File: config.mk
export PLATFORM = asap7
export DESIGN_NAME = go_debounce
export DESIGN_NICKNAME = d
export VERILOG_FILES = /design/src/rtl/go_debounce_pkg.sv /design/src/rtl/go_debounce_btn_sync.sv /design/src/rtl/go_debounce.sv
export SDC_FILE = /design/constraint.sdc
export NUM_CORES = 1
export LEC_CHECK = 0
export BUFFER_PORTS_ARGS = -buffer_cell BUFx3_ASAP7_75t_R
export CORE_MARGIN = 1
export CORE_UTILIZATION = 36
export CORNER = WC
export DETAILED_ROUTE_END_ITERATION = 10
export HOLD_SLACK_MARGIN = 6.0
export SLEW_MARGIN = 20
export SYNTH_ARGS = -nofsm -noshare
export SYNTH_HDL_FRONTEND = slang
export SYNTH_SLANG_ARGS = --single-unit
File: constraint.sdc
# times in ps, capacitances in fF
create_clock -name clk -period 760 [get_ports clk]
set_clock_uncertainty 20 [all_clocks]
set_input_delay 114 -clock clk [delete_from_list [all_inputs] [get_ports clk]]
set_output_delay 114 -clock clk [all_outputs]
set_load 0.5 [all_outputs]
File: src/rtl/go_debounce_pkg.sv
// Shared definitions for the Go push-button conditioner: one-hot state
// encodings, the state type and the board-default debounce length.
package go_debounce_pkg;

    // One-hot state encodings.
    localparam logic [3:0] S_LO   = 4'b0001;
    localparam logic [3:0] S_RISE = 4'b0010;
    localparam logic [3:0] S_HI   = 4'b0100;
    localparam logic [3:0] S_FALL = 4'b1000;

    typedef enum logic [3:0] {
        ST_LO   = S_LO,
        ST_RISE = S_RISE,
        ST_HI   = S_HI,
        ST_FALL = S_FALL
    } state_e;

    // 10 ms of stable input at the 50 MHz board clock.
    localparam int DB_CYCLES_50MHZ = 500000;

    // True while a candidate edge is being qualified.
    function automatic logic is_busy(input state_e st);
        return (st == ST_RISE) || (st == ST_FALL);
    endfunction

endpackage

File: src/rtl/go_debounce_btn_sync.sv
// Multi-flop synchroniser for an asynchronous board button. All stages
// clear on synchronous reset; the last stage is the only usable output.
module btn_sync #(
    parameter int SYNC_STAGES = 2
) (
    input  logic clk,
    input  logic rst,
    input  logic d_in,
    output logic q_out
);

    logic [SYNC_STAGES-1:0] sync_q;
    logic [SYNC_STAGES-1:0] sync_d;

    // Shift the raw level one stage deeper each cycle.
    always_comb begin
        sync_d = {sync_q[SYNC_STAGES-2:0], d_in};
    end

    // Chain registers, cleared by synchronous reset.
    always_ff @(posedge clk) begin
        if (rst) begin
            sync_q <= '0;
        end else begin
            sync_q <= sync_d;
        end
    end

    assign q_out = sync_q[SYNC_STAGES-1];

endmodule

File: src/rtl/go_debounce.sv
// Debounced Go button: synchroniser, edge-qualification FSM and counter,
// registered level plus optional single-cycle edge pulses.
// Build option: define GO_DEBOUNCE_EDGE_OUT_EN to implement go_rise/go_fall;
// without it both ports are tied low and no edge registers exist.
//
// state  | meaning
// S_LO   | go low, input stable low
// S_RISE | go low, counting consecutive high samples
// S_HI   | go high, input stable high
// S_FALL | go high, counting consecutive low samples
module go_debounce
    import go_debounce_pkg::*;
#(
    parameter int DB_CYCLES   = DB_CYCLES_50MHZ,
    parameter int CNT_W       = 19,
    parameter int SYNC_STAGES = 2
) (
    input  logic clk,
    input  logic rst,
    input  logic btn_raw,
    output logic go,
    output logic go_rise,
    output logic go_fall,
    output logic db_busy
);

    localparam logic [CNT_W-1:0] CNT_LAST = CNT_W'(DB_CYCLES - 1);
    localparam logic [CNT_W-1:0] CNT_ONE  = CNT_W'(1);

    logic             s;
    state_e           state_q, state_d;
    logic [CNT_W-1:0] cnt_q, cnt_d;
    logic             go_q, go_d;
    logic             accept_rise, accept_fall;

    btn_sync #(
        .SYNC_STAGES(SYNC_STAGES)
    ) u_btn_sync (
        .clk  (clk),
        .rst  (rst),
        .d_in (btn_raw),
        .q_out(s)
    );

    // The edge that moves go is the terminal count of a qualification run.
    assign accept_rise = (state_q == ST_RISE) && s && (cnt_q == CNT_LAST);
    assign accept_fall = (state_q == ST_FALL) && !s && (cnt_q == CNT_LAST);

    // Next-state, counter and level logic; any bounce back aborts the run.
    always_comb begin
        state_d = state_q;
        cnt_d   = cnt_q;
        go_d    = go_q;
        case (state_q)
            ST_LO: begin
                if (s) begin
                    state_d = ST_RISE;
                    cnt_d   = CNT_ONE;
                end
            end
            ST_RISE: begin
                if (!s) begin
                    state_d = ST_LO;
                    cnt_d   = '0;
                end else if (cnt_q == CNT_LAST) begin
                    state_d = ST_HI;
                    go_d    = 1'b1;
                    cnt_d   = '0;
                end else begin
                    cnt_d = cnt_q + CNT_ONE;
                end
            end
            ST_HI: begin
                if (!s) begin
                    state_d = ST_FALL;
                    cnt_d   = CNT_ONE;
                end
            end
            ST_FALL: begin
                if (s) begin
                    state_d = ST_HI;
                    cnt_d   = '0;
                end else if (cnt_q == CNT_LAST) begin
                    state_d = ST_LO;
                    go_d    = 1'b0;
                    cnt_d   = '0;
                end else begin
                    cnt_d = cnt_q + CNT_ONE;
                end
            end
            default: begin
                // Corrupted encoding: park low silently.
                state_d = ST_LO;
                go_d    = 1'b0;
                cnt_d   = '0;
            end
        endcase
    end

    // State, counter and go level registers.
    always_ff @(posedge clk) begin
        if (rst) begin
            state_q <= ST_LO;
            cnt_q   <= '0;
            go_q    <= 1'b0;
        end else begin
            state_q <= state_d;
            cnt_q   <= cnt_d;
            go_q    <= go_d;
        end
    end

    assign go      = go_q;
    assign db_busy = is_busy(state_q);

`ifdef GO_DEBOUNCE_EDGE_OUT_EN
    logic rise_q, rise_d;
    logic fall_q, fall_d;

    // Pulses coincide with the first cycle of the new go level.
    always_comb begin
        rise_d = accept_rise;
        fall_d = accept_fall;
    end

    // Edge pulse registers; reset never produces a pulse.
    always_ff @(posedge clk) begin
        if (rst) begin
            rise_q <= 1'b0;
            fall_q <= 1'b0;
        end else begin
            rise_q <= rise_d;
            fall_q <= fall_d;
        end
    end

    assign go_rise = rise_q;
    assign go_fall = fall_q;
`else
    logic unused_accept;
    assign unused_accept = accept_rise ^ accept_fall;
    assign go_rise = 1'b0;
    assign go_fall = 1'b0;
`endif

endmodule

File: asap7_excerpts/config.mk
# Excerpt of asap7/config.mk
# A value set with ?= is a default, which the design's own settings replace.
export DONT_USE_CELLS          = *x1p*_ASAP7* *xp*_ASAP7*
export DONT_USE_CELLS          += SDF* ICG*
export IO_PLACER_H             ?= M4
export IO_PLACER_V             ?= M5
export MIN_ROUTING_LAYER       ?= M2
export MIN_CLK_ROUTING_LAYER   ?= M4
export MAX_ROUTING_LAYER       ?= M7
File: asap7_excerpts/tech.lef
# Excerpt of asap7/lef/asap7_tech_1x_201209.lef
LAYER M1
  TYPE ROUTING ;
  DIRECTION VERTICAL ;
  PITCH 0.036 ;
  WIDTH 0.018 ;
END M1
LAYER M2
  TYPE ROUTING ;
  DIRECTION HORIZONTAL ;
  WIDTH 0.018 ;
  PITCH 0.045 0.036 ;
END M2
LAYER M3
  TYPE ROUTING ;
  DIRECTION VERTICAL ;
  PITCH 0.036 ;
  WIDTH 0.018 ;
END M3
LAYER M4
  TYPE ROUTING ;
  DIRECTION HORIZONTAL ;
  PITCH 0.048 ;
  WIDTH 0.024 ;
END M4
LAYER M5
  TYPE ROUTING ;
  DIRECTION VERTICAL ;
  PITCH 0.048 ;
  WIDTH 0.024 ;
END M5
LAYER M6
  TYPE ROUTING ;
  DIRECTION HORIZONTAL ;
  PITCH 0.064 ;
  WIDTH 0.032 ;
END M6
LAYER M7
  TYPE ROUTING ;
  DIRECTION VERTICAL ;
  PITCH 0.064 ;
  WIDTH 0.032 ;
  TYPE ROUTING ;
  DIRECTION VERTICAL ;
END M7
# Excerpt of asap7/lef/asap7sc7p5t_28_R_1x_220121a.lef
SITE asap7sc7p5t
  CLASS CORE ;
  SIZE 0.054 BY 0.270 ;
END asap7sc7p5t
File: asap7_excerpts/setRC.tcl
# Excerpt of asap7/setRC.tcl
# Resistance in kohm and capacitance in fF, per um of wire. Final timing uses extracted values instead.
set_layer_rc -layer M2 -resistance 4.62311E-02 -capacitance 1.84542E-01
set_layer_rc -layer M3 -resistance 3.63251E-02 -capacitance 1.53955E-01
set_layer_rc -layer M4 -resistance 2.03083E-02 -capacitance 1.89434E-01
set_layer_rc -layer M5 -resistance 1.93005E-02 -capacitance 1.71593E-01
set_layer_rc -layer M6 -resistance 1.18619E-02 -capacitance 1.76146E-01
set_layer_rc -layer M7 -resistance 1.25311E-02 -capacitance 1.47030E-01
set_wire_rc -signal -resistance 3.23151E-02 -capacitance 1.73323E-01
set_wire_rc -clock -resistance 5.13971E-02 -capacitance 1.44549E-01
File: asap7_excerpts/cells.lib
/* Excerpt of the cell library that the flow read, with its values unchanged. It holds, for a
   selection of cell families, the type with the most instances after synthesis of the first run.
   Some cells of the worst setup path after synthesis of the first run are included. Some of that
   path's arcs have their delay table, with only the index points near the path's slews and loads.
   Of an arc's conditions, only those that set its delay on the path are kept. The other tables are
   samples, cut to their first index points. Units and nominal conditions, the same in each file,
   are given once. Everything else is left out. */
/* asap7/lib/NLDM/asap7sc7p5t_INVBUF_RVT_SS_nldm_220122.lib.gz */
library (asap7sc7p5t_INVBUF_RVT_SS_nldm_211120) {
  delay_model : table_lookup;
  capacitive_load_unit (1,ff);
  leakage_power_unit : "1pW";
  time_unit : "1ps";
  voltage_unit : "1V";
  input_threshold_pct_fall : 50;
  input_threshold_pct_rise : 50;
  nom_temperature : 100;
  nom_voltage : 0.63;
  output_threshold_pct_fall : 50;
  output_threshold_pct_rise : 50;
  slew_lower_threshold_pct_fall : 10;
  slew_lower_threshold_pct_rise : 10;
  slew_upper_threshold_pct_fall : 90;
  slew_upper_threshold_pct_rise : 90;
  operating_conditions (PVT_0P63V_100C) {
    process : 1;
    temperature : 100;
    voltage : 0.63;
  }
  lu_table_template (delay_template_7x7_x1) {
    variable_1 : input_net_transition;
    variable_2 : total_output_net_capacitance;
  }
  cell (BUFx6f_ASAP7_75t_R) {
    area : 0.1458;
    pin (Y) {
      direction : output;
      function : "A";
      max_capacitance : 184.32;
      timing () {
        related_pin : "A";
        timing_sense : positive_unate;
        timing_type : combinational;
        cell_fall (delay_template_7x7_x1) {
          index_1 ("20, 40");
          index_2 ("2.88, 5.76, 11.52");
          values ( \
            "28.8082, 32.1925, 37.8381", \
            "35.6888, 39.0962, 44.7122" \
          );
        }
      }
    }
    pin (A) {
      direction : input;
      capacitance : 1.11924;
    }
  }
  cell (INVx1_ASAP7_75t_R) {
    area : 0.04374;
    leakage_power () {
      value : 707.158;
    }
    pin (Y) {
      direction : output;
      function : "!A";
      max_capacitance : 46.08;
    }
    pin (A) {
      direction : input;
      capacitance : 0.578766;
    }
  }
}
/* asap7/lib/NLDM/asap7sc7p5t_SEQ_RVT_SS_nldm_220123.lib */
library (asap7sc7p5t_SEQ_RVT_SS_nldm_220123) {
  lu_table_template (delay_template_7x7) {
    variable_1 : input_net_transition;
    variable_2 : total_output_net_capacitance;
  }
  power_lut_template (passive_power_template_7x1) {
    variable_1 : input_transition_time;
  }
  cell (DFFHQNx1_ASAP7_75t_R) {
    area : 0.2916;
    leakage_power () {
      value : 3148.24;
    }
    pin (QN) {
      direction : output;
      function : "IQN";
      max_capacitance : 46.08;
      timing () {
        related_pin : "CLK";
        timing_sense : non_unate;
        timing_type : rising_edge;
        cell_fall (delay_template_7x7) {
          index_1 ("5, 10, 20");
          index_2 ("0.72, 1.44");
          values ( \
            "68.9433, 77.2515", \
            "70.7562, 79.0601", \
            "74.375, 82.6789" \
          );
        }
      }
    }
    pin (CLK) {
      direction : input;
      capacitance : 0.446638;
      internal_power () {
        when : "(!D * !QN)";
        fall_power (passive_power_template_7x1) {
          index_1 ("5, 10, 20");
          values ( \
            "0.451302, 0.449199, 0.445102" \
          );
        }
      }
    }
    pin (D) {
      direction : input;
      capacitance : 0.524726;
    }
    ff (IQN,IQNN) {
      clocked_on : "CLK";
      next_state : "!D";
    }
  }
}
/* asap7/lib/NLDM/asap7sc7p5t_SIMPLE_RVT_SS_nldm_211120.lib.gz */
library (asap7sc7p5t_SIMPLE_RVT_SS_nldm_211120) {
  lu_table_template (delay_template_7x7_x1) {
    variable_1 : input_net_transition;
    variable_2 : total_output_net_capacitance;
  }
  power_lut_template (power_template_7x7_x1) {
    variable_1 : input_transition_time;
    variable_2 : total_output_net_capacitance;
  }
  cell (AND2x4_ASAP7_75t_R) {
    area : 0.1458;
    pin (Y) {
      direction : output;
      function : "(A * B)";
      max_capacitance : 184.32;
      timing () {
        related_pin : "B";
        timing_sense : positive_unate;
        timing_type : combinational;
        cell_rise (delay_template_7x7_x1) {
          index_1 ("5, 10, 20");
          index_2 ("2.88, 5.76");
          values ( \
            "26.8267, 32.4582", \
            "28.371, 33.9928", \
            "31.7077, 37.3114" \
          );
        }
      }
    }
    pin (A) {
      direction : input;
      capacitance : 0.952813;
    }
    pin (B) {
      direction : input;
      capacitance : 0.914873;
    }
  }
  cell (OR3x1_ASAP7_75t_R) {
    area : 0.08748;
    leakage_power () {
      value : 1201.74;
    }
    pin (Y) {
      direction : output;
      function : "(A) + (B) + (C)";
      max_capacitance : 46.08;
      internal_power () {
        related_pin : "C";
        rise_power (power_template_7x7_x1) {
          index_1 ("5, 10, 20");
          index_2 ("0.72, 1.44, 2.88");
          values ( \
            "0.078748, 0.0815725, 0.0838004", \
            "0.077174, 0.0799994, 0.0823772", \
            "0.0733139, 0.0756921, 0.078199" \
          );
        }
      }
    }
    pin (A) {
      direction : input;
      capacitance : 0.549179;
    }
    pin (B) {
      direction : input;
      capacitance : 0.510903;
    }
    pin (C) {
      direction : input;
      capacitance : 0.511424;
    }
  }
  cell (OR5x1_ASAP7_75t_R) {
    area : 0.11664;
    pin (Y) {
      direction : output;
      function : "(A) + (B) + (C) + (D) + (E)";
      max_capacitance : 46.08;
      timing () {
        related_pin : "E";
        timing_sense : positive_unate;
        timing_type : combinational;
        cell_fall (delay_template_7x7_x1) {
          index_1 ("20, 40");
          index_2 ("0.72, 1.44, 2.88");
          values ( \
            "73.7134, 80.7947, 91.9709", \
            "76.7967, 83.8743, 95.0801" \
          );
        }
      }
    }
    pin (A) {
      direction : input;
      capacitance : 0.483058;
    }
    pin (B) {
      direction : input;
      capacitance : 0.434739;
    }
    pin (C) {
      direction : input;
      capacitance : 0.433194;
    }
    pin (D) {
      direction : input;
      capacitance : 0.434474;
    }
    pin (E) {
      direction : input;
      capacitance : 0.47167;
    }
  }
  cell (XOR2x2_ASAP7_75t_R) {
    area : 0.16038;
    pin (Y) {
      direction : output;
      function : "(A * !B) + (!A * B)";
      max_capacitance : 92.16;
      timing () {
        related_pin : "B";
        timing_sense : negative_unate;
        timing_type : combinational;
        when : "A";
        cell_rise (delay_template_7x7_x1) {
          index_1 ("40, 80");
          index_2 ("1.44, 2.88, 5.76");
          values ( \
            "59.9333, 65.8999, 76.2168", \
            "69.838, 75.7896, 86.1243" \
          );
        }
      }
    }
    pin (A) {
      direction : input;
      capacitance : 0.847255;
    }
    pin (B) {
      direction : input;
      capacitance : 0.901156;
    }
  }
}
-- The excerpt's cells in the synthesized netlist of the first run
- cells by type (cell type ; count ; total area (um^2)):
    DFFHQNx1 ; 26 ; 7.582
    INVx1 ; 20 ; 0.875
    OR3x1 ; 18 ; 1.575
    XOR2x2 ; 3 ; 0.481
    OR5x1 ; 3 ; 0.350
    AND2x4 ; 2 ; 0.292
    BUFx6f ; 1 ; 0.146
    other types (19) ; 102 ; 9.929
    all cells ; 175 ; 21.228

-- Slew, load and delay along the worst setup path after synthesis of the first run
OpenSTA, ideal clock, no wires.
- kind: flip-flop to flip-flop
- clock arrival at the launching flip-flop: 0.0 ps
- arcs (cell type ; pins ; edge in and out ; input slew (ps) ; fanout ; load capacitance (fF) ; cell delay (ps)):
    DFFHQNx1 ; CLK to QN ; rise to fall ; 0.0 ; 1 ; 1.12 ; 71.7
    BUFx6f ; A to Y ; fall to fall ; 35.8 ; 8 ; 4.67 ; 36.4
    OR4x2 ; A to Y ; fall to fall ; 15.7 ; 4 ; 2.03 ; 68.6
    OR4x1 ; D to Y ; fall to fall ; 31.3 ; 3 ; 1.53 ; 68.5
    OR3x1 ; C to Y ; fall to fall ; 31.5 ; 4 ; 2.03 ; 57.6
    OR5x1 ; E to Y ; fall to fall ; 32.0 ; 3 ; 2.27 ; 89.1
    XOR2x2 ; B to Y ; fall to rise ; 42.9 ; 1 ; 0.91 ; 58.5
    AND2x4 ; B to Y ; rise to rise ; 17.0 ; 1 ; 0.52 ; 26.1
- arrival: 476.4 ps
- required time: 712.3 ps
- slack: 235.9 ps

==> run_results.csv, run 1 <==
group,metric,value,unit
outcome,outcome,"complete, no violations",
synth,syn_area,21.2,um^2
floorplanning,die_height,9.68,um
route,drt_iter0_markers,19,
global_routing,grt_max_degree,25,
route,wl_per_cell,1.55,um
cts,clk_pin_slew,66,ps
route,wl_m4,16,um
cts,clock_sinks,26,
run,maxCapViolations,0,
global_routing,grt.overflow.total,0,
critical_path,cp_max_fo,8,
final_layout,multi_input_area,11.9,um^2
route,m3WireLength,184,um
route,wirelength_m2,150,um
synth,synth.most_common_cell,"DFFHQNx1",
synth,ys.flop_type,"DFFHQNx1",
critical_path,crit_path_cell_trace,"OR4x2, OR4x1, OR3x1, OR5x1, XOR2x2, AND2x4",
synth,seq_area_frac_synth,35.7,%
floorplanning,core_region_area,57.6,um^2
critical_path,cpMaxStageDelayCell,"DFFHQNx1",
sta,min_period,561,ps
cts,cts-htree-levels,1,
critical_path,slowest_delay,128,ps
synth,synth_area_leaders,"DFFHQNx1, OR3x1, AND3x1, NAND2x1, INVx1",
route,ant_nets,0,
sta,worst_pin_slew,153,ps
place,portBuffers,4,
power_and_ir_drop,power_density,2710,mW/mm^2
synth,syn_avg_cell_area,0.121,um^2
final_layout,diodes,0,
final_layout,seq_area,7.58,um^2
route,drc,0,
synth,yosys_warnings,1,
final_layout,drive_gt1_share,21.4,%
synth,syn_inst,175,
critical_path,worstPathArrival,599,ps
sta,rsz0062_at_grt,"false",
sta,slew_headroom,52.3,%
route,vias_per_cell,6.35,
cts,clockBufferDepth,2,
floorplanning,start_util,36.9,%
route,top_layer_used,"M5",
final_layout,fill_cells,304,
critical_path,critPathRequiredTime,798,ps
critical_path,endpoint_kind,"flip-flop",
route,wl,356,um
final_layout,area_growth,6.80,%
floorplanning,pin_count,7,
sta,fin_crit_sh,73.8,%
floorplanning,die-area,93.7,um^2
critical_path,start_kind,"flip-flop",
floorplanning,die_w,9.68,um
cts,postCtsSetupBuffers,0,
cts,root_buffer,"BUFx2",
sta,finalSetupTns,0,ps
sta,maxClockFrequency,1.78,GHz
route,via_count,1455,
cts,cts_resized,0,
synth,ys_seq_elements,26,
route,first_pass_iters,4,
floorplanning,num_rows,28,
place,dp_hpwl,262,um
sta,hold_viol_final,0,
global_routing,grt_util_all_layers,5.00,%
synth,yosysTopAreaCell,"DFFHQNx1",
critical_path,path_class,"reg2reg",
hold_path,hold_class,"in2reg",
cts,clock_latency,76,ps
place,gp_congestion,0.564,
power_and_ir_drop,finalPower,61.5,uW
cts,cts_tree,"built",
power_and_ir_drop,irDropWorstVdd,0.605,mV
synth,ys_top_cells_by_count,"DFFHQNx1, INVx1, OR3x1, AND3x1, NAND2x1",
global_routing,grt_pass1_wl,599,um
cts,cts_buffers,3,
synth,synth_top_area_share,35.7,%
synth,async_flop_share,0,%
power_and_ir_drop,power_leakage,266,nW
synth,synth.distinct_cells,26,
sta,setup_viol,0,
cts,holdBufCountCts,0,
final_layout,nNetsFinal,177,
global_routing,grt_pass1_vias,1382,
sta,drv_slew,0,
-- worst paths after layout --
check / start / to / slack (ps) / cells past startpoint
max: cnt_q[4] / cnt_q[15] / 199 / 6
min: btn_raw / u_btn_sync.sync_q[0] / 36 / 2
min reg2reg: u_btn_sync.sync_q[0] / u_btn_sync.sync_q[1] / 51 / 1
max reg2reg: cnt_q[4] / cnt_q[15] / 199 / 6
-- logic make-up (layout without fill, tap and decap cells) --
kind of cell,Yosys count,in the layout,synth area share (%)
buf+inv,31,28,8.24
xor+xnor,4,4,3.02
flops,26,26,35.7
other cells,1,2,0.206
simple gates,87,87,38.6
compound gates,26,26,14.2
-- per-stage QoR --
step | instance area, um^2 | setup WS [ps] | util (%) | hold WS [ps] | cells
after floorplan | 21.3 | 236 | - | 51.7 | 176
after global placement | 22.4 | 219 | 38.9 | 52.4 | 225
after detailed placement | 22.4 | 212 | 38.9 | 52.6 | 225
after CTS | 22.7 | 201 | 39.4 | 33.9 | 229
after global routing | 22.7 | 186 | 39.4 | 31.8 | 229
final | 22.7 | 199 | 39.4 | 36.1 | 229
-- report_power, final --
group	leakage [nW]	internal, mW	switching (mW)
clock	3.89	0.00369	0.00958
combinational	195	0.00516	0.00772
sequential	66.9	0.0333	0.00183
total	266	0.0421	0.0191
-- area by class of cell --
| type | instances | share of cell area [%] |
|---|---|---|
| well taps | 56 | 7.20 |
| inverters | 20 | 3.86 |
| tie cells | 2 | 0.386 |
| flip-flops and latches | 26 | 33.4 |
| clock buffers | 3 | 0.965 |
| repair buffers | 4 | 1.54 |
| clock inverters | 1 | 0.322 |
| multi-input cells | 117 | 52.3 |
-- per-layer routing --
layer / up-vias / GRT usage [%]
M7: - / 0
M2: 798 / 11.1
M4: 8 / 1.08
M1: 605 / -
M3: 44 / 10.6
M5: 0 / 1.32
M6: 0 / 0
-- flip-flops by register name (all words and copies together), names as in the netlist --
name               count
go                     1
cnt_q                 19
u_btn_sync.sync_q      2
state_q                4
-- worst max-delay path, delay by kind of cell, from the launching register on --
kind,cells,cell delay [ps]
DFF,1,128
xor gates and xnor gates,1,60
and+or+nand+nor,5,337
-- cells in the final DEF (no fill, tap or decap) --
master and n:
OAI21x1 3, AND2x2 4, OR2x2 1, AND3x2 2
INVx1 20, BUFx3 4, AND2x4 2, INVx3 1
OR5x1 3, OR5x2 2, AO221x1 5, DFFHQNx1 26
AND4x1 3, OR3x1 18, XNOR2x2 1, AOI21x1 6
BUFx2 3, NOR2x1 8, OR4x2 4, AND3x1 17
OA21x2 7, XOR2x2 3, AO21x1 2, NAND2x1 16
OA211x2 3, OR4x1 7, TIELOx1 2
(Power assumes the default switching activity.)
==> run 2: changes to the inputs <==
Settings changed: ABC_AREA from default to 1.
Clock period 760 ps to 490 ps, I/O delays scaled along.
==> run_results.csv, run 2 <==
group,metric,value,unit
outcome,outcome,"complete, no violations",
critical_path,crit_path_cell_trace,"NAND2x2, NOR2x2, AOI21x1, INVx1, BUFx3",
critical_path,path_class,"reg2out",
route,wl,449,um
sta,setup_viol,0,
global_routing,grt_max_degree,16,
global_routing,grt_pass1_vias,1710,
sta,maxClockFrequency,2.15,GHz
power_and_ir_drop,power_density,4680,mW/mm^2
critical_path,worstPathArrival,372,ps
synth,yosysTopAreaCell,"DFFHQNx1",
route,wirelength_m2,197,um
hold_path,hold_class,"in2reg",
floorplanning,start_util,37.7,%
power_and_ir_drop,finalPower,147,uW
synth,syn_area,29.0,um^2
floorplanning,pin_count,7,
final_layout,top_register,"cnt_q",
final_layout,nNetsFinal,254,
critical_path,critPathRequiredTime,397,ps
final_layout,layout_commonest_cell,"NAND2x1",
synth,ys.flop_type,"DFFHQNx1",
synth,ys_seq_elements,26,
route,vias_per_cell,5.68,
floorplanning,core_region_area,77.0,um^2
critical_path,start_kind,"flip-flop",
route,drt_iter0_markers,45,
route,wl_m4,22,um
cts,clk_pin_slew,78,ps
place,gp_congestion,0.521,
final_layout,area_growth,8.50,%
run,maxCapViolations,0,
final_layout,multi_input_area,18.5,um^2
route,m3WireLength,227,um
synth,syn_inst,238,
final_layout,top_regs,"cnt_q: 19 flops, state_q: 4 flops, u_btn_sync.sync_q: 2 flops",
power_and_ir_drop,irDropWorstVdd,1.24,mV
cts,root_buffer,"BUFx2",
critical_path,cpMaxStageDelayCell,"DFFHQNx1",
route,first_pass_iters,2,
sta,fin_crit_sh,95.1,%
final_layout,final_core_util,40.9,%
final_layout,largest_register_ffs,19,
cts,cts-htree-levels,1,
sta,rsz0062_at_grt,"false",
floorplanning,num_rows,32,
critical_path,rr_worst_depth,10,
synth,synth.most_common_cell,"NAND2x1",
route,ant_nets,0,
floorplanning,die-area,120,um^2
cts,clock_latency,80,ps
sta,timing.hold.ws,13.6,ps
critical_path,slowest_delay,122,ps
synth,yosys_warnings,1,
synth,synth.distinct_cells,27,
synth,seq_area_frac_synth,26.1,%
route,wl_per_cell,1.43,um
floorplanning,die_w,11.0,um
critical_path,r2r_slack,32,ps
cts,clockBufferDepth,2,
final_layout,fill_cells,410,
cts,cts_buffers,3,
final_layout,diodes,0,
sta,worst_pin_slew,139,ps
final_layout,layout_common_cells,"NAND2x1, INVx1, NOR2x1",
floorplanning,die_height,11.0,um
sta,finalSetupTns,0,ps
global_routing,grt_util_all_layers,4.94,%
synth,syn_avg_cell_area,0.122,um^2
synth,ys_top_cells_by_count,"NAND2x1, INVx1, NOR2x1, DFFHQNx1, AOI21x1",
route,via_count,1785,
synth,synth_area_leaders,"DFFHQNx1, NAND2x1, AOI21x1, NOR2x1, OAI21x1",
place,portBuffers,4,
sta,slew_headroom,56.7,%
route,drc,0,
final_layout,seq_area,7.58,um^2
global_routing,grt.overflow.total,0,
critical_path,cp_num_cells,5,
place,dp_hpwl,357,um
synth,async_flop_share,0,%
cts,cts_tree,"built",
place,dpl_cell_area,30.8,um^2
synth,synth_top_area_share,26.1,%
critical_path,worst-path-buf-inv,2,
sta,hold_viol_final,0,
critical_path,cpLargestDelayFamily,"flip-flops",
sta,min_period,466,ps
power_and_ir_drop,power_leakage,359,nW
final_layout,drive_gt1_share,25.2,%
cts,clock_sinks,26,
hold_path,whs_path_depth,3,
critical_path,cp_max_fo,4,
sta,drv_slew,0,
critical_path,endpoint_kind,"primary output",
global_routing,grt_pass1_wl,784,um
final_layout,final_area,31.5,um^2
==> run 2: where the power goes <==
part / total, mW / internal [mW] / switching [mW]
sequential: 0.0594 / 0.0550 / 0.00432
combinational: 0.0655 / 0.0222 / 0.0430
clock: 0.0225 / 0.00578 / 0.0168
total: 0.147 / 0.0830 / 0.0641
==> run 2: worst reg2reg max path, delay by kind of cell (launching register included) <==
kind / cells / stage delay, ps
AOI/OAI and AO/OA: 1 / 42
buffers and inverters: 3 / 96
DFF: 1 / 112
and+or+nand+nor: 6 / 168
==> run 2: cell families (layout without fill, tap and decap cells) <==
kind of cell	count (synthesis)	count (layout)	share of synthesized area (%)
simple gates	111	111	40.3
compound gates	47	47	19.5
buf+inv	46	57	10.1
flops	26	26	26.1
xor+xnor	7	7	3.87
other cells	1	2	0.151
==> run 2: metal layers <==
layer  vias to the layer above  share of wire (%)  GRT usage [%]
M4                           4                4.9           1.45
M2                         973                 44           11.8
M1                         764                  -              -
M3                          44                 51           9.89
M6                           0                  0              0
M7                           -                  0              0
M5                           0               0.67          0.652
==> run 2: through the flow <==
step           setup slack (ps)  cells
2_1_floorplan              29.2    239
3_3_place_gp               38.8    306
3_5_place_dp               30.1    306
4_1_cts                    12.9    313
5_1_grt                    2.42    314
6_report                   24.1    314
==> run 2: repair_timing <==
action,4_1_cts,5_1_grt
setup buffers,1,1
hold buffers,2,0
resized for setup,1,1
endpoints found under the setup margin,1,2
hold endpoints to repair,10,0
==> run 2: final timing paths <==
path                              from                   end
hold / removal                 btn_raw  u_btn_sync.sync_q[0]
hold reg to reg   u_btn_sync.sync_q[0]  u_btn_sync.sync_q[1]
setup reg to reg            state_q[0]              cnt_q[9]
setup / recovery            state_q[2]               db_busy
==> run 2: layout make-up <==
| class | count | area share, % |
|---|---|---|
| clock buffer | 3 | 0.695 |
| clock inverter | 1 | 0.232 |
| inverter | 38 | 6.16 |
| multi-input combinational | 165 | 58.8 |
| sequential | 26 | 24.1 |
| tap | 64 | 5.93 |
| tie | 2 | 0.278 |
| timing repair buffer | 15 | 3.80 |
==> run 3: changes to the inputs <==
--- a/config.mk
+++ b/config.mk
@@ -6,5 +6,5 @@
 export NUM_CORES = 1
 export LEC_CHECK = 0
-export ABC_AREA = 1
+export ABC_AREA = 0
 export BUFFER_PORTS_ARGS = -buffer_cell BUFx3_ASAP7_75t_R
 export CORE_MARGIN = 1
==> constraint.sdc (replaced) <==
# times in ps, capacitances in fF
create_clock -name clk -period 490 [get_ports clk]
set_clock_uncertainty 20 [all_clocks]
set_input_delay 98 -clock clk [delete_from_list [all_inputs] [get_ports clk]]
set_output_delay 98 -clock clk [all_outputs]
set_load 0.5 [all_outputs]
==> run_results.csv, run 3 (synthesis results as in run 1) <==
group,metric,value,unit
sta,hold_viol_final,0,
final_layout,top_register,"cnt_q",
cts,clock_sinks,26,
route,via_count,1583,
run,maxCapViolations,0,
final_layout,layout_common_cells,"BUFx2, DFFHQNx1, INVx1",
place,dp_hpwl,287,um
critical_path,start_kind,"flip-flop",
critical_path,cpMaxStageDelayCell,"DFFHQNx1",
hold_path,hold-path-endpoint,"cnt_q[3]",
critical_path,worstPathArrival,526,ps
floorplanning,num_rows,28,
route,top_layer_used,"M5",
cts,cts_tree,"built",
final_layout,diodes,0,
critical_path,rr_worst_depth,6,
sta,maxClockFrequency,2.05,GHz
route,wl,386,um
final_layout,top_regs,"cnt_q: 19 flops, state_q: 4 flops, u_btn_sync.sync_q: 2 flops",
route,wl_m4,21,um
global_routing,grt_pass1_vias,1525,
place,portBuffers,4,
cts,clk_pin_slew,73,ps
final_layout,largest_register_ffs,19,
critical_path,endpoint_kind,"flip-flop",
floorplanning,die_w,9.68,um
global_routing,grt.overflow.total,0,
floorplanning,die_height,9.68,um
sta,fin_crit_sh,99.6,%
critical_path,cp_max_fo,4,
critical_path,r2r_start,"cnt_q[5]",
critical_path,r2r_slack,2,ps
final_layout,final_area,24.6,um^2
route,wl_per_cell,1.52,um
critical_path,slowest_delay,97,ps
floorplanning,core_region_area,57.6,um^2
sta,setup_slack,1.77,ps
route,vias_per_cell,6.23,
power_and_ir_drop,power_leakage,305,nW
final_layout,multi_input_area,11.9,um^2
final_layout,drive_gt1_share,31.3,%
critical_path,crit_path_cell_trace,"OR4x2, OR4x1, OR3x1, OR4x2, XOR2x2, AND2x4",
final_layout,area_growth,15.7,%
sta,min_period,488,ps
cts,clock_latency,78,ps
critical_path,worst-path-buf-inv,0,
cts,cts_buffers,3,
final_layout,nNetsFinal,202,
sta,setup_viol,0,
critical_path,timing.critical_path.mode_cell,"OR4x2",
critical_path,timing.rr.end,"cnt_q[17]",
route,ant_nets,0,
power_and_ir_drop,irDropWorstVdd,1.12,mV
place,place_inst,247,
final_layout,layout_commonest_cell,"BUFx2",
critical_path,critPathRequiredTime,527,ps
hold_path,hp-start,"rst",
global_routing,grt_util_all_layers,5.33,%
floorplanning,start_util,36.9,%
power_and_ir_drop,power_density,4080,mW/mm^2
hold_path,hold_class,"in2reg",
final_layout,seq_area,7.58,um^2
floorplanning,die-area,93.7,um^2
sta,rsz0062_at_grt,"true",
outcome,outcome,"complete, no violations",
route,m3WireLength,199,um
route,first_pass_iters,4,
sta,worst_pin_slew,99.7,ps
final_layout,fill_cells,305,
sta,drv_slew,0,
floorplanning,pin_count,7,
sta,slew_headroom,68.9,%
global_routing,grt_max_degree,16,
place,gp_congestion,0.549,
route,drt_iter0_markers,31,
place,dpl_cell_area,24.0,um^2
route,wirelength_m2,158,um
critical_path,path_class,"reg2reg",
cts,cts-htree-levels,1,
final_layout,final_cell_count_no_fill,254,
route,drc,0,
place,place_ws,2.65,ps
cts,clockBufferDepth,2,
critical_path,cpLargestDelayFamily,"simple AND/OR/NAND/NOR gates",
hold_path,whs_path_depth,2,
global_routing,grt_pass1_wl,642,um
cts,root_buffer,"BUFx2",
-- run 3: cell count changes in the layout (fill, tap and decap cells not counted), sizes merged, moves of 11 or more --
cell / before / now
BUF: 18 / 33
NAND3: 11 / 0
NAND2: 42 / 16
INV: 39 / 20
AND3: 6 / 19
NOR2: 37 / 8
AOI21: 22 / 6
OR4: 0 / 11
OAI21: 20 / 3
OR3: 4 / 18
-- run 3: layer usage --
layer | track usage (%) | vias up
M7 | 0 | -
M6 | 0 | 0
M5 | 0.845 | 0
M4 | 1.62 | 9
M3 | 11.8 | 56
M2 | 11.3 | 863
M1 | - | 655
-- run 3: worst max-delay path by stage --
stage,endpoint,cells past startpoint,from,slack [ps]
finish,cnt_q[17],6,cnt_q[5],2
global route,cnt_q[17],6,cnt_q[5],-8
CTS,cnt_q[17],6,cnt_q[5],0.8
detailed placement,cnt_q[15],6,cnt_q[6],3
global placement,cnt_q[15],6,cnt_q[6],7
floorplan,cnt_q[15],7,cnt_q[4],-23
-- run 3: layout make-up --
cell class                 instances  share of cell area [%]
tap                               56                    6.65
multi-input combinational        117                    48.3
clock buffer                       4                    1.37
sequential                        26                    30.9
inverter                          20                    3.56
tie                                2                   0.356
timing repair buffer              29                    8.91
-- run 3: through the flow --
stage | hold slack (ps) | utilization (%) | power (mW) | setup TNS (ps)
floorplan | 51.7 | - | 0.0757 | -43.6
global placement | 52.4 | 41.7 | 0.0787 | 0
detailed placement | 52.3 | 41.7 | 0.0790 | 0
CTS | 11.5 | 42.4 | 0.101 | 0
global route | 20.1 | 42.7 | 0.104 | -17.7
finish | 23.9 | 42.7 | 0.100 | 0
-- run 3: repair_timing --
item	in CTS	in global routing
gates resized for setup	0	1
pin swaps	1	2
hold buffers	0	1
setup buffers	1	1
endpoints found under the hold margin	0	1
setup endpoints to repair	1	4
-- run 3: power by group --
part / internal (mW) / switching (mW)
Combinational: 0.00965 / 0.0139
Sequential: 0.0516 / 0.00178
Clock: 0.00786 / 0.0152
